**src/rtl/hyperbus_rx_packer.sv**
```systemverilog
// Repacks HyperBus read words (16-bit, big-byte-first) into little-endian 32-bit
// uDMA words, dropping the odd-start pad byte and any bytes past the programmed length.
module hyperbus_rx_packer #(
    parameter int LEN_W = 16
) (
    input  logic             clk0,
    input  logic             rst_i,
    input  logic             start_i,
    input  logic [LEN_W-1:0] len_bytes_i,
    input  logic             odd_start_i,
    input  logic             in_valid_i,
    input  logic [15:0]      in_data_i,
    output logic             in_ready_o,
    output logic             out_valid_o,
    output logic [31:0]      out_data_o,
    output logic [2:0]       out_bytes_o,
    input  logic             ready_i,
    output logic             busy_o,
    output logic             done_o,
    output logic             overflow_o
);

    typedef enum logic [1:0] {S_IDLE, S_RUN, S_LAST} state_t;

    state_t           state_q, state_d;
    logic [23:0]      acc_q, acc_d;
    logic [1:0]       cnt_q, cnt_d;
    logic [LEN_W-1:0] rem_q, rem_d;
    logic             odd_q, odd_d;
    logic             tail_q, tail_d;
    logic [31:0]      out_data_q, out_data_d;
    logic [2:0]       out_bytes_q, out_bytes_d;
    logic             out_valid_q, out_valid_d;
    logic             done_q, done_d;
    logic             ovf_q, ovf_d;

    logic             in_ready;
    logic             out_free;
    logic [1:0]       n_raw;
    logic [1:0]       take_n;
    logic [15:0]      new_raw;
    logic [15:0]      new_bytes;
    logic [39:0]      comb_bytes;
    logic [2:0]       total;
    logic [LEN_W-1:0] rem_after;

    always_comb begin
        state_d     = state_q;
        acc_d       = acc_q;
        cnt_d       = cnt_q;
        rem_d       = rem_q;
        odd_d       = odd_q;
        tail_d      = tail_q;
        out_data_d  = out_data_q;
        out_bytes_d = out_bytes_q;
        out_valid_d = out_valid_q;
        done_d      = 1'b0;
        ovf_d       = ovf_q;
        in_ready    = 1'b0;

        out_free = !out_valid_q || ready_i;

        // Incoming bytes, earliest in the low byte; the pad byte is skipped on an odd start.
        n_raw     = odd_q ? 2'd1 : 2'd2;
        new_raw   = odd_q ? {8'h00, in_data_i[7:0]} : {in_data_i[7:0], in_data_i[15:8]};
        take_n    = (rem_q < LEN_W'(n_raw)) ? 2'd1 : n_raw;
        new_bytes = (take_n == 2'd1) ? {8'h00, new_raw[7:0]} : new_raw;
        comb_bytes = {16'h0000, acc_q} | ({24'h000000, new_bytes} << {cnt_q, 3'b000});
        total      = {1'b0, cnt_q} + {1'b0, take_n};
        rem_after  = rem_q - LEN_W'(take_n);

        if (out_valid_q && ready_i) begin
            out_valid_d = 1'b0;
        end

        case (state_q)
            S_IDLE: begin
                in_ready = 1'b1;
                if (in_valid_i) begin
                    ovf_d = 1'b1;
                end
                if (start_i) begin
                    ovf_d = 1'b0;
                    if (len_bytes_i != '0) begin
                        rem_d   = len_bytes_i;
                        odd_d   = odd_start_i;
                        acc_d   = '0;
                        cnt_d   = '0;
                        tail_d  = 1'b0;
                        state_d = S_RUN;
                    end else begin
                        done_d = 1'b1;
                    end
                end
            end
            S_RUN: begin
                in_ready = out_free && !tail_q;
                if (tail_q) begin
                    if (out_free) begin
                        out_data_d  = {24'h000000, acc_q[7:0]};
                        out_bytes_d = 3'd1;
                        out_valid_d = 1'b1;
                        acc_d       = '0;
                        cnt_d       = '0;
                        tail_d      = 1'b0;
                        state_d     = S_LAST;
                    end
                end else if (in_valid_i && out_free) begin
                    odd_d = 1'b0;
                    rem_d = rem_after;
                    if (total >= 3'd4) begin
                        out_data_d  = comb_bytes[31:0];
                        out_bytes_d = 3'd4;
                        out_valid_d = 1'b1;
                        acc_d       = {16'h0000, comb_bytes[39:32]};
                        cnt_d       = (total == 3'd5) ? 2'd1 : 2'd0;
                        // A fifth byte on the final beat goes out as its own word later.
                        if (rem_after == '0) begin
                            if (total == 3'd5) begin
                                tail_d = 1'b1;
                            end else begin
                                state_d = S_LAST;
                            end
                        end
                    end else if (rem_after == '0) begin
                        out_data_d  = comb_bytes[31:0];
                        out_bytes_d = total;
                        out_valid_d = 1'b1;
                        acc_d       = '0;
                        cnt_d       = '0;
                        state_d     = S_LAST;
                    end else begin
                        acc_d = comb_bytes[23:0];
                        cnt_d = total[1:0];
                    end
                end
            end
            S_LAST: begin
                if (out_valid_q && ready_i) begin
                    state_d = S_IDLE;
                end
            end
            default: state_d = S_IDLE;
        endcase
    end

    always_ff @(posedge clk0 or posedge rst_i) begin
        if (rst_i) begin
            state_q     <= S_IDLE;
            acc_q       <= '0;
            cnt_q       <= '0;
            rem_q       <= '0;
            odd_q       <= 1'b0;
            tail_q      <= 1'b0;
            out_data_q  <= '0;
            out_bytes_q <= '0;
            out_valid_q <= 1'b0;
            done_q      <= 1'b0;
            ovf_q       <= 1'b0;
        end else begin
            state_q     <= state_d;
            acc_q       <= acc_d;
            cnt_q       <= cnt_d;
            rem_q       <= rem_d;
            odd_q       <= odd_d;
            tail_q      <= tail_d;
            out_data_q  <= out_data_d;
            out_bytes_q <= out_bytes_d;
            out_valid_q <= out_valid_d;
            done_q      <= done_d;
            ovf_q       <= ovf_d;
        end
    end

    assign in_ready_o  = in_ready;
    assign out_valid_o = out_valid_q;
    assign out_data_o  = out_data_q;
    assign out_bytes_o = out_bytes_q;
    assign busy_o      = (state_q != S_IDLE);
    assign done_o      = done_q || ((state_q == S_LAST) && out_valid_q && ready_i);
    assign overflow_o  = ovf_q;

endmodule

```
**config.mk**
```make
export PLATFORM = ihp-sg13g2
export DESIGN_NAME = hyperbus_rx_packer
export DESIGN_NICKNAME = d
export VERILOG_FILES = /design/src/rtl/hyperbus_rx_packer.sv
export SDC_FILE = /design/constraint.sdc
export NUM_CORES = 1
export LEC_CHECK = 0
export ABC_AREA = 1
export BUFFER_PORTS_ARGS = -buffer_cell sg13g2_buf_1
export CORE_AREA = 18 18 144 147
export CTS_CLUSTER_SIZE = 6
export DETAILED_ROUTE_END_ITERATION = 8
export DIE_AREA = 0 0 162 165
export PLACE_DENSITY = 0.84
export SETUP_SLACK_MARGIN = 0.3
export SYNTH_ARGS = -nofsm -noshare
export SYNTH_HDL_FRONTEND = slang
export SYNTH_SLANG_ARGS = --single-unit
export TNS_END_PERCENT = 100
```
**constraint.sdc**
```tcl
create_clock -name clk0 -period 3.4 [get_ports clk0]
set_input_delay 0.34 -clock clk0 [delete_from_list [all_inputs] [get_ports clk0]]
set_output_delay 0.34 -clock clk0 [all_outputs]
set_load 0.005 [all_outputs]
```
# Yosys cells after proc, flatten, opt, wreduce, memory -nomap -nowiden
# Index checks and enable logic that the tools add are counted.
dict set report classes {
  eq_ne 14
  n_addsub 2
  shifts 1
  n_bitwise 1
  mux 74
  n_lt_le_gt_ge 2
  reduce_logical 23
}
# operator count
set ops {}
lappend ops {{2-to-1 mux 24 bit} 7}
lappend ops {{2-to-1 mux 32 bit} 5}
lappend ops {{2-to-1 mux 16 bit} 6}
lappend ops {{one-hot mux 24 bit (2 select lines)} 1}
lappend ops {{OR 24 x 40 -> 40 bit} 1}
lappend ops {{<< shifter 16 x 5 -> 40 bit} 1}
lappend ops {{2-to-1 mux 2 bit} 19}
lappend ops {{one-hot mux 16 bit (2 select lines)} 1}
lappend ops {{2-to-1 mux 1 bit} 25}
lappend ops {{zero test 16 bit} 1}
lappend ops {{< comparator 16 x 2 -> 1 bit} 1}
lappend ops {{nonzero test 16 bit} 1}
lappend ops {{subtractor 16 x 2 -> 16 bit} 1}
lappend ops {{2-to-1 mux 3 bit} 5}
lappend ops {{inequality test 2 bit (second input constant)} 5}
lappend ops {{AND reduction 5 bit} 2}
lappend ops {{inequality test 3 bit (second input constant)} 3}
lappend ops {{nonzero test 2 bit} 4}
lappend ops {{AND reduction 7 bit} 1}
lappend ops {{one-hot mux 1 bit (2 select lines)} 3}
lappend ops {{one-hot mux 2 bit (3 select lines)} 1}
lappend ops {{logical AND 1 bit} 5}
lappend ops {{== test 2 x 1 -> 1 bit (second input constant)} 2}
lappend ops {{inequality test 4 bit (second input constant)} 1}
lappend ops {{other kinds (13)} 15}
dict set report totals {
  register_bits 84
  output_inout_bits 40
}

# Longest topological paths before layout
# Gate-level depths: netlist of the first run.
dict set report depth {
  ltp_word 12
  ltp_mapped 20
  mapped_depth_nobuf 17
}

# Least setup slack after synthesis of the first run
# No wires, ideal clock.
dict set report synth_path {
  path_kind {flip-flop to flip-flop}
  from {register rem_q[8]}
  to {register out_bytes_q[1], in the netlist out_bytes_o[1]}
  period_less_slack_ns 1.836
  path_buffers 3
  stages_incl_launch_ff 20
  arrival_time_ns 1.718
  required_ns 3.282
  slack_ns 1.564
  cell_sequence {dfrbpq_1 -> nor2_1 -> nand2_2 -> nor2_2 -> nand2_2 -> nand2_2 -> nand2_2 -> a21oi_2 -> nand4_1 -> nand2_1 -> nand2_2 -> nor2_2 -> nand2_2 -> nand3_1 -> buf_8 -> nand3_1 -> buf_8 -> buf_16 -> nand2_2 -> nand2_2}
}
dict set report synth_via {
  elab_chain_len 7
  elab_cells_between_ends 12
  cone_classes {add/sub: 2; order compare: 2; mux: 5; reduce/logical: 3}
}
# item line
set synth_lines {}
lappend synth_lines {{start: declaration} 28} ;# logic [LEN_W-1:0] rem_q, rem_d;
lappend synth_lines {{start signal: assignment} 164} ;# rem_q <= rem_d;
lappend synth_lines {{parallel branches: the longest is 7 deep, another holds < comparator 16 x 2 -> 1 bit} --}
lappend synth_lines {{end signal: assignment} 168} ;# out_bytes_q <= out_bytes_d;
lappend synth_lines {{end: declaration} 32} ;# logic [2:0] out_bytes_q, out_bytes_d;
# Parallel ways; which one is timed is not known. The select of a mux whose other input is x is not followed.
# A chain may end at the register's enable or synchronous reset.

# Final worst setup path of the first run
dict set report layout_path {
  from {register rem_q[15]}
  to {register out_data_q[28], in the netlist out_data_o[28]}
}
dict set report layout_via {
  elab_chain_len 10
  elab_cells_between_ends 16
  cone_classes {add/sub: 2; order compare: 2; eq/ne: 1; shift: 1; mux: 6; bitwise: 1; reduce/logical: 3}
}
# item line
set layout_lines {}
lappend layout_lines {{< comparator 16 x 2 -> 1 bit} 66} ;# take_n = (rem_q < LEN_W'(n_raw)) ? 2'd1 : n_raw;
lappend layout_lines {{2-to-1 mux 2 bit} 66}
lappend layout_lines {{== test 2 x 1 -> 1 bit} 67} ;# new_bytes = (take_n == 2'd1) ? {8'h00, new_raw[7:0]} : new_raw;
lappend layout_lines {{2-to-1 mux 16 bit} 67}
lappend layout_lines {{<< shifter 16 x 5 -> 40 bit} 68} ;# comb_bytes = {16'h0000, acc_q} | ({24'h000000, new_bytes} << {cnt_q, 3'b000});
lappend layout_lines {{OR 24 x 40 -> 40 bit} 68}
lappend layout_lines {{2-to-1 mux 32 bit} 125} ;# end else if (rem_after == '0) begin
lappend layout_lines {{2-to-1 mux 32 bit} 111} ;# if (total >= 3'd4) begin
lappend layout_lines {{2-to-1 mux 32 bit} 108} ;# end else if (in_valid_i && out_free) begin
lappend layout_lines {{2-to-1 mux 32 bit} 98} ;# if (tail_q) begin
lappend layout_lines {{end signal: assignment} 167} ;# out_data_q <= out_data_d;
lappend layout_lines {{end: declaration} 31} ;# logic [31:0] out_data_q, out_data_d;
# Parallel ways exist; a longest one is shown, timed or not. The select of a mux whose other input is x is not followed.

==> results of run 1 <==
==> metrics by stage <==
step / setup slack [ps] / power [W] / util (%)
final: 859.7 / 0.004321 / 65.34
after global routing: 652.2 / 0.004614 / 65.34
after CTS: 908.1 / 0.004319 / 65.34
after detailed placement: 936.0 / 0.003678 / 62.42
after global placement: 1049 / 0.003605 / 62.42
after floorplan: 1397 / 0.003240 / -
==> final timing paths <==
kind                             from  slack [ps]             end
max                         rem_q[15]         860  out_data_o[28]
min                           start_i         160      overflow_o
max reg2reg                 rem_q[15]         860  out_data_o[28]
min reg2reg                overflow_o         280      overflow_o
max in group asynchronous       rst_i        2340       acc_q[12]
min in group asynchronous       rst_i         330        acc_q[4]
==> state kept, by name, summed over array words and instances, names as in the netlist, 2 cells and up <==
register,count
acc_q,24
cnt_q,2
out_bytes_o,3
out_data_o,32
rem_q,16
state_q,2
==> final cells by class <==
type,count,area [sq um],area share [%]
clock inverter,12,65.32,0.6373
multi-input combinational,465,4287,41.83
inverter,70,381.0,3.717
clock buffer,17,391.9,3.824
timing repair buffer,139,1009,9.843
sequential,84,4115,40.15
==> logic make-up (layout without fill, tap and decap cells) <==
kind of cell / count (synthesis) / after routing
compound gates: 133 / 133
xor+xnor: 5 / 5
buf+inv: 111 / 238
flops: 84 / 84
mux: 1 / 1
simple gates: 326 / 326
==> where the power goes <==
part           internal, W  switching, W
Sequential         0.00193      0.000170
Clock             0.000366      0.000264
Combinational     0.000566       0.00102
==> cell usage in the layout (no fill, tap or decap), drive strengths merged <==
| cell | instances |
|---|---|
| nor2b | 9 |
| o21ai | 60 |
| a21o | 5 |
| nand3 | 26 |
| xnor2 | 5 |
| dfrbpq | 84 |
| inv | 82 |
| nand3b | 1 |
| nor4 | 4 |
| nor3 | 9 |
| nand2b | 5 |
| nor2 | 56 |
| nand2 | 172 |
| and2 | 6 |
| buf | 156 |
| nand4 | 38 |
| mux2 | 1 |
| a21oi | 63 |
| a22oi | 5 |
==> routing by layer <==
layer | vias to the layer above | global-route usage, % | part of all wire, %
Metal1 | 2475 | - | -
Metal2 | 2239 | 26.07 | 50
Metal3 | 203 | 15.31 | 44
Metal4 | 2 | 0.3471 | 5.9
Metal5 | - | 0 | 0.047
==> critical path: stages, from the launching register on <==
cell      delay [ps]
dfrbpq_1         200
nor2_1            70
nand2_1          100
nor2_2            90
nand2_2           70
nand2_2           80
nand2_2           70
a21oi_2          120
nand4_1          320
nor3_2           160
nor2_2            80
nand2_2           80
nand3_1          180
nand3_1          200
buf_1            220
buf_1            230
nand2_1           90
nand2_1           40
==> results_dict.tcl, run 1 <==
set metrics [dict create \
    metal4_length_microns 1116 \
    cp-end-kind "register" \
    wirelength_microns 19010 \
    synth-seq-cells 84 \
    slew_violations 0 \
    failed_checks "fanout limit" \
    drive_above_1_share_pct 13.60 \
    synth_commonest_cells "95 x nand2_1, 84 x dfrbpq_1, 77 x nand2_2" \
    via_count 4919 \
    place_congestion 0.5133 \
    ys_warn_count 1 \
    fin_crit_ps 2540 \
    required_ps 3620 \
    ys_seq_area_share_pct 44.48 \
    rsz0062_at_grt "no" \
    synth-xor-area-share_pct 0.7845 \
    syn-cell-area_sq_um 9252 \
    worstHoldPathCells 2 \
    synthSimpleGateAreaFrac_pct 31.97 \
    firstDrtPassIters 7 \
    io_buffer_count 77 \
    drv_fanout 1 \
    arrival_ps 2760 \
    drt_iter0_drc 401 \
    vias_per_cell 6.250 \
    grt_pass1_vias 5012 \
    htreeDepth 4 \
    placed_cell_area_sq_um 9792 \
    clk-insertion-delay-late_ps 340 \
    synthTopCellsByArea "dfrbpq_1 44%, nand2_2 9.1%, nand2_1 7.5%, a21oi_1 6.1%, o21ai_1 5.9%" \
    synth_nets 698 \
    die_h_microns 165 \
    worstPathMaxFanout 8 \
    fin_cells 787 \
    skew_ps 11.05 \
    drc 0 \
    nNetsFinal 815 \
    critPathKind "reg2reg" \
    grt_max_degree 17 \
    area_growth_pct 10.79 \
    period_share_pct 74.71 \
    ys.flop_type "dfrbpq_1" \
    synthMuxAreaShare_pct 0.1961 \
    setup_tns_ps 0 \
    tightest_slew_ps 649.1 \
    metal2Wirelength_microns 9554 \
    root_buffer "buf_4" \
    io_pins 78 \
    yosysUniqueCellTypes 26 \
    clk_pin_slew_ps 40 \
    dp_hpwl_microns 15400 \
    hold_violations 0 \
    avgSynthCellArea_sq_um 14.02 \
    fmax_mhz 393.7 \
    wl_metal3_microns 8327 \
    slew_headroom_pct 74.11 \
    startpoint_type "register" \
    cts_tree "built" \
    peakVddDrop_mv 7.174 \
    max-cap-violations 0 \
    holdWs_ps 155.5 \
    synth-compound-area-share_pct 13.39 \
    cts_hold_buf 0 \
    row_count 33 \
    status "finished, violations left" \
    finalSetupViolCount 0 \
    die_w_microns 162 \
    initial_core_util_pct 58.98 \
    wl_per_cell_microns 24.15 \
    synth_top_area_share_pct 44.48 \
    cts_sinks 84 \
    hp-class "in2reg" \
    fin_area_sq_um 10250 \
    syn_inst 660 \
    cts_buffers 17 \
    cts_resized 0 \
    fillers 782 \
    n_tap_cell 0 \
    grt-ovfl-total 0 \
    cts_setup_buffers 0 \
    synth_comb_area_leader "simple AND/OR/NAND/NOR gates" \
    ant_nets 0 \
    grt_pass1_wl_microns 30880 \
    synth_top_area_cell "dfrbpq_1" \
    die-area_sq_um 26730 \
    power.leakage_nw 395.9 \
    clk_path_buf_depth 2 \
    track_usage_pct 10.08 \
    rr_worst_depth 17 \
    place_inst 758 \
    antenna_found_initial 0 \
    core_area_sq_um 15690 \
    num_antenna_cells 0 \
    synth_most_common_cell "nand2_1" \
    power.density_nw_per_um2 421.6 \
]
Power figures use the tool's default switching activity.
==> run 2: changes to the inputs <==
--- a/config.mk
+++ b/config.mk
@@ -7,11 +7,11 @@
 export LEC_CHECK = 0
 export ABC_AREA = 1
 export BUFFER_PORTS_ARGS = -buffer_cell sg13g2_buf_1
-export CORE_AREA = 18 18 144 147
+export CORE_AREA = 18 18 146 149
 export CTS_CLUSTER_SIZE = 6
 export DETAILED_ROUTE_END_ITERATION = 8
-export DIE_AREA = 0 0 162 165
-export PLACE_DENSITY = 0.84
+export DIE_AREA = 0 0 164 167
+export PLACE_DENSITY = 0.82
 export SETUP_SLACK_MARGIN = 0.3
 export SYNTH_ARGS = -nofsm -noshare
 export SYNTH_HDL_FRONTEND = slang
==> constraint.sdc (replaced) <==
create_clock -name clk0 -period 2.5 [get_ports clk0]
set_input_delay 0.25 -clock clk0 [delete_from_list [all_inputs] [get_ports clk0]]
set_output_delay 0.25 -clock clk0 [all_outputs]
set_load 0.005 [all_outputs]
==> run 2 against run 1 <==
The run still ends with fanout limit unresolved. Die area up 2.5%. Power up 39%. Count of clock-buffer cells in the layout unchanged. First-iteration DRC count up 6.0%. Sequential power up 36%. Register-to-register slack worse by 400 ps. Cell area up 3.0%. Combinational power up 43%. Sequential share of layout area down 1.1 points. Global-route usage down 0.59 points. Via count up 0.63%. Hold slack worse by 65 ps. Critical endpoint is now acc_q[15]. Largest cell class unchanged. Largest power group unchanged. Highest routed layer is now Metal4.
==> results_dict.tcl, run 2 (synthesized netlist as in run 1, its figures left out) <==
set metrics [dict create \
    final_common_cell "buf_1" \
    r2r-start "rem_q[3]" \
    drt_iter0_drc 425 \
    slew_headroom_pct 86.32 \
    area_growth_pct 14.12 \
    die_w_microns 164 \
    startpoint_type "register" \
    wl_metal3_microns 8364 \
    arrival_ps 2250 \
    r2r_slack_ps 460 \
    antenna_found_initial 0 \
    required_ps 2710 \
    io_buffer_count 77 \
    p_switching_w 0.002012 \
    track_usage_pct 9.495 \
    initial_core_util_pct 56.38 \
    num_antenna_cells 0 \
    final_cell_mix "151 x buf_1, 92 x nand2_1, 82 x inv_1" \
    setup_tns_ps 0 \
    drc 0 \
    skew_ps 4.320 \
    period_share_pct 81.62 \
    drv_fanout 1 \
    firstDrtPassIters 5 \
    slew_violations 0 \
    cts_hold_buf 0 \
    grt_pass1_vias 4865 \
    p_int_w 0.003983 \
    worstPathMaxFanout 6 \
    drive_above_1_share_pct 15.99 \
    die-area_sq_um 27390 \
    status "finished, violations left" \
    nNetsFinal 841 \
    finalSetupViolCount 0 \
    endpoint "acc_q[15]" \
    timing.final.ws_setup_ps 459.5 \
    grt_pass1_wl_microns 30290 \
    grt-ovfl-total 0 \
    tightest_slew_ps 343.0 \
    row_count 34 \
    cp-end-kind "register" \
    root_buffer "buf_4" \
    ant_nets 0 \
    fin_crit_ps 2041 \
    regArea_sq_um 4122 \
    peakVddDrop_mv 14.72 \
    wl_per_cell_microns 23.73 \
    critPathKind "reg2reg" \
    rsz0062_at_grt "yes" \
    htreeDepth 4 \
    grt_max_degree 17 \
    multi_input_area_sq_um 4309 \
    power.leakage_nw 419.0 \
    clk_path_buf_depth 2 \
    rr_worst_depth 20 \
    clk_pin_slew_ps 40 \
    n_tap_cell 0 \
    via_count 4950 \
    largest_reg_flops 32 \
    fillers 862 \
    dp_slack_ps 271.4 \
    core_area_sq_um 16410 \
    io_pins 78 \
    vias_per_cell 6.089 \
    place_congestion 0.5130 \
    max-cap-violations 0 \
    switching_share_pct 33.56 \
    p_clk_share_pct 14.4 \
    crit-reg2reg-capture "acc_q[15]" \
    cts_tree "built" \
    clk-insertion-delay-late_ps 340 \
    dp_hpwl_microns 15170 \
    failed_checks "fanout limit" \
    die_h_microns 167 \
    startpoint "rem_q[3]" \
    cts_buffers 17 \
    power.density_nw_per_um2 567.8 \
    p_comb_share_pct 38.0 \
    p_seq_share_pct 47.6 \
    cts_sinks 84 \
    hp-class "in2reg" \
    fmax_mhz 490.1 \
    hold_violations 0 \
    wirelength_microns 19290 \
    metal4_length_microns 1152 \
    metal2Wirelength_microns 9776 \
]
==> run 2: cell types whose count changed in the layout (fill, tap and decap cells not counted), moves of 3 or more <==
cell	before	now
nand2_2	77	80
nand2_1	95	92
dfrbpq_2	0	4
dfrbpq_1	84	80
buf_2	0	7
buf_8	16	19
buf_1	139	151
buf_4	1	5
==> run 2: repair_timing <==
action                                  4_1_cts  5_1_grt
pin swaps                                     0        8
gates resized for setup                       2       26
setup buffers                                 0       21
endpoints found under the setup margin       12       52
==> run 2: layout make-up <==
| cell class | count | share of cell area (%) |
|---|---|---|
| multi-input cells | 465 | 40.81 |
| flip-flops and latches | 84 | 39.04 |
| repair buffers | 165 | 12.20 |
| clock buffers | 17 | 3.712 |
| inverters | 70 | 3.609 |
| clock inverters | 12 | 0.6187 |
==> run 2: how the worst min path moves through the flow <==
stage / start / to / slack, ps / cells after the start
2_1_floorplan: overflow_o / overflow_o / 270 / 2
3_3_place_gp: overflow_o / overflow_o / 270 / 2
5_1_grt: start_i / overflow_o / 50 / 2
3_5_place_dp: out_data_o[2] / out_data_o[2] / 280 / 2
4_1_cts: start_i / overflow_o / 70 / 2
6_report: odd_start_i / odd_q / 90 / 3
==> run 2: stage by stage <==
| step | instance area (sq um) | total power, W | instances | hold WS [ps] | util [%] |
|---|---|---|---|---|---|
| 6_report | 10560 | 0.005995 | 813 | 90.07 | 64.34 |
| 5_1_grt | 10560 | 0.006366 | 813 | 53.29 | 64.34 |
| 4_1_cts | 10310 | 0.005883 | 792 | 69.00 | 62.80 |
| 3_5_place_dp | 9839 | 0.004999 | 763 | 278.2 | 59.96 |
| 3_3_place_gp | 9839 | 0.004906 | 763 | 271.1 | 59.96 |
| 2_1_floorplan | 9252 | 0.004406 | 660 | 268.9 | - |
==> run 2: per-layer routing <==
layer	GRT usage (%)	vias up	part of all wire, %
Metal5	0	-	0
Metal2	23.72	2228	51
Metal1	-	2530	-
Metal4	0.6032	0	6.0
Metal3	14.61	192	43
==> run 2: worst max-delay path, cell delays in order (launching register included) <==
cell and delay, ps:
dfrbpq_1 200, nor2_2 110, nand2_2 80, nor2_2 60, nand2_2 70, nand2_2 60
nand2_2 60, a21oi_2 130, nand3_1 170, buf_1 110, nor2_1 80, nand2_2 70
nand2_2 50, nor2_2 40, nand2_2 70, nand2_2 80, nor3_2 190, buf_1 140
buf_1 90, nand2_2 40, o21ai_1 40
==> run 2: power by group through the flow <==
stage          clock network, W  registers [W]  logic, W
2_1_floorplan                 0        0.00283   0.00158
3_3_place_gp                  0        0.00284   0.00207
3_5_place_dp                  0        0.00287   0.00213
4_1_cts                0.000876        0.00285   0.00216
5_1_grt                0.000931        0.00290   0.00254
6_report               0.000864        0.00285   0.00228
==> run 3: changes to the inputs <==
==> constraint.sdc (replaced) <==
create_clock -name clk0 -period 1.93 [get_ports clk0]
set_input_delay 0.193 -clock clk0 [delete_from_list [all_inputs] [get_ports clk0]]
set_output_delay 0.193 -clock clk0 [all_outputs]
set_load 0.005 [all_outputs]
==> run 3 against run 2 <==
The run ends with fanout limit, setup timing unresolved. Cell area grew 15%. Sequential cell count did not move. Fmax decreased by 5.8%. Die area is the same. Via count increased by 18%. Global-route usage rose by 1.9 points. Clock skew up 5.0 ps. Critical endpoint is now rem_q[5]. Largest cell class unchanged.
==> results_dict.tcl, run 3 (synthesized netlist as in run 1, its figures left out) <==
set metrics [dict create \
    fin_area_sq_um 12090 \
    drt_iter0_drc 555 \
    drive_above_1_share_pct 24.73 \
    placed_cell_area_sq_um 9950 \
    grt_pass1_vias 5430 \
    status "finished, violations left" \
    track_usage_pct 11.35 \
    initial_core_util_pct 56.38 \
    peakVddDrop_mv 10.93 \
    fillers 694 \
    place_congestion 0.5248 \
    hold_violations 0 \
    area_growth_pct 30.69 \
    required_ps 2140 \
    wl_per_cell_microns 26.68 \
    core_area_sq_um 16410 \
    ant_nets 0 \
    regArea_sq_um 4139 \
    die-area_sq_um 27390 \
    r2r-start "rem_q[6]" \
    cts_hold_buf 0 \
    clk_path_buf_depth 2 \
    num_antenna_cells 0 \
    nNetsFinal 947 \
    die_w_microns 164 \
    via_count 5856 \
    min_to "overflow_o" \
    tightest_slew_ps 323.6 \
    cp-end-kind "register" \
    dp_hpwl_microns 15410 \
    root_buffer "buf_4" \
    clk_pin_slew_ps 40 \
    rsz0062_at_grt "yes" \
    antenna_found_initial 0 \
    skew_ps 9.298 \
    timing.final.ws_setup_ps -235.4 \
    holdWs_ps 20.45 \
    slew_violations 0 \
    grt_pass1_wl_microns 35850 \
    fmax_mhz 461.8 \
    period_share_pct 112.2 \
    row_count 34 \
    final_cell_mix "230 x buf_1, 112 x nand2_2, 77 x inv_1" \
    setup_tns_ps -7912 \
    power.density_nw_per_um2 741.6 \
    finalSetupViolCount 65 \
    startpoint_type "register" \
    fin_crit_ps 2165 \
    hp-class "in2reg" \
    io_buffer_count 77 \
    cts_buffers 17 \
    cts_tree "built" \
    io_pins 78 \
    arrival_ps 2380 \
    power.leakage_nw 370.9 \
    largest_reg_flops 32 \
    firstDrtPassIters 5 \
    cts_sinks 84 \
    worstHoldStart "start_i" \
    startpoint "rem_q[6]" \
    worstPathMaxFanout 4 \
    dp_slack_ps -123.1 \
    rr_worst_depth 24 \
    critPathKind "reg2reg" \
    final_common_cell "buf_1" \
    clk-insertion-delay-late_ps 340 \
    die_h_microns 167 \
    slew_headroom_pct 87.09 \
    r2r_slack_ps -240 \
    drc 0 \
    failed_checks "fanout limit, setup timing" \
    grt-ovfl-total 0 \
    max-cap-violations 0 \
    worstHoldPathCells 2 \
    vias_per_cell 6.351 \
    crit-reg2reg-capture "rem_q[5]" \
    htreeDepth 4 \
    grt_max_degree 17 \
    multi_input_area_sq_um 4534 \
    drv_fanout 1 \
    wirelength_microns 24600 \
    n_tap_cell 0 \
]
[run 3: cell count changes in the layout (fill, tap and decap cells not counted), moves of 11 or more]
cell,delta
a21oi_1,-12
buf_1,+79
nand2_1,-32
buf_8,+16
a21oi_2,+12
nand2_2,+32
buf_2,+11
[run 3: per-layer routing]
layer,vias to the layer above,wire length [microns],GRT usage [%]
Metal1,2741,-,-
Metal3,439,9475,15.48
Metal5,-,17,0
Metal2,2668,12190,30.16
Metal4,8,2915,1.418
[run 3: worst max-delay path by stage]
stage / end / slack, ps
floorplan: out_bytes_o[1] / 100
global placement: out_data_o[19] / 50
detailed placement: out_data_o[22] / -120
CTS: rem_q[5] / 80
global route: rem_q[5] / -350
finish: rem_q[5] / -240
[run 3: timing repair]
action                                 4_1_cts  5_1_grt
resized for setup                           63       81
setup buffers                               86       32
setup endpoints to repair                   82       82
endpoints found under the hold margin        0        0
pin swaps                                   21       40
[run 3: final cells by class]
class	count	share of cell area, %
clock buffer	20	3.421
timing repair buffer	271	21.05
inverter	70	3.256
multi-input combinational	465	37.50
sequential	84	34.23
clock inverter	12	0.5402
[run 3: through the flow]
stage	util [%]	std cells	total power (W)
6_report	73.68	922	0.008967
3_3_place_gp	60.64	772	0.006429
3_5_place_dp	60.64	772	0.006556
2_1_floorplan	-	660	0.005722
4_1_cts	69.08	890	0.008198
5_1_grt	73.68	922	0.009453
[run 3: critical path, cell delays in order (launching register included)]
cell and delay (ps):
dfrbpq_2 190, nor2_2 80, nand2_2 80, nor2_2 70
nand2_2 80, nand2_2 50, nand2_2 70, a21oi_2 120
nand3_1 150, buf_2 130, buf_1 70, buf_1 60
buf_1 60, buf_1 60, buf_1 60, buf_1 70
buf_1 80, buf_2 80, buf_1 60, buf_1 70
buf_2 80, nand2_2 30, a21oi_2 70, a21oi_2 80
o21ai_1 90
[run 3: report_power, final]
group	total (W)	internal [W]	switching, W
sequential	0.00373	0.00343	0.000298
clock	0.00115	0.000661	0.000491
combinational	0.00409	0.00171	0.00238
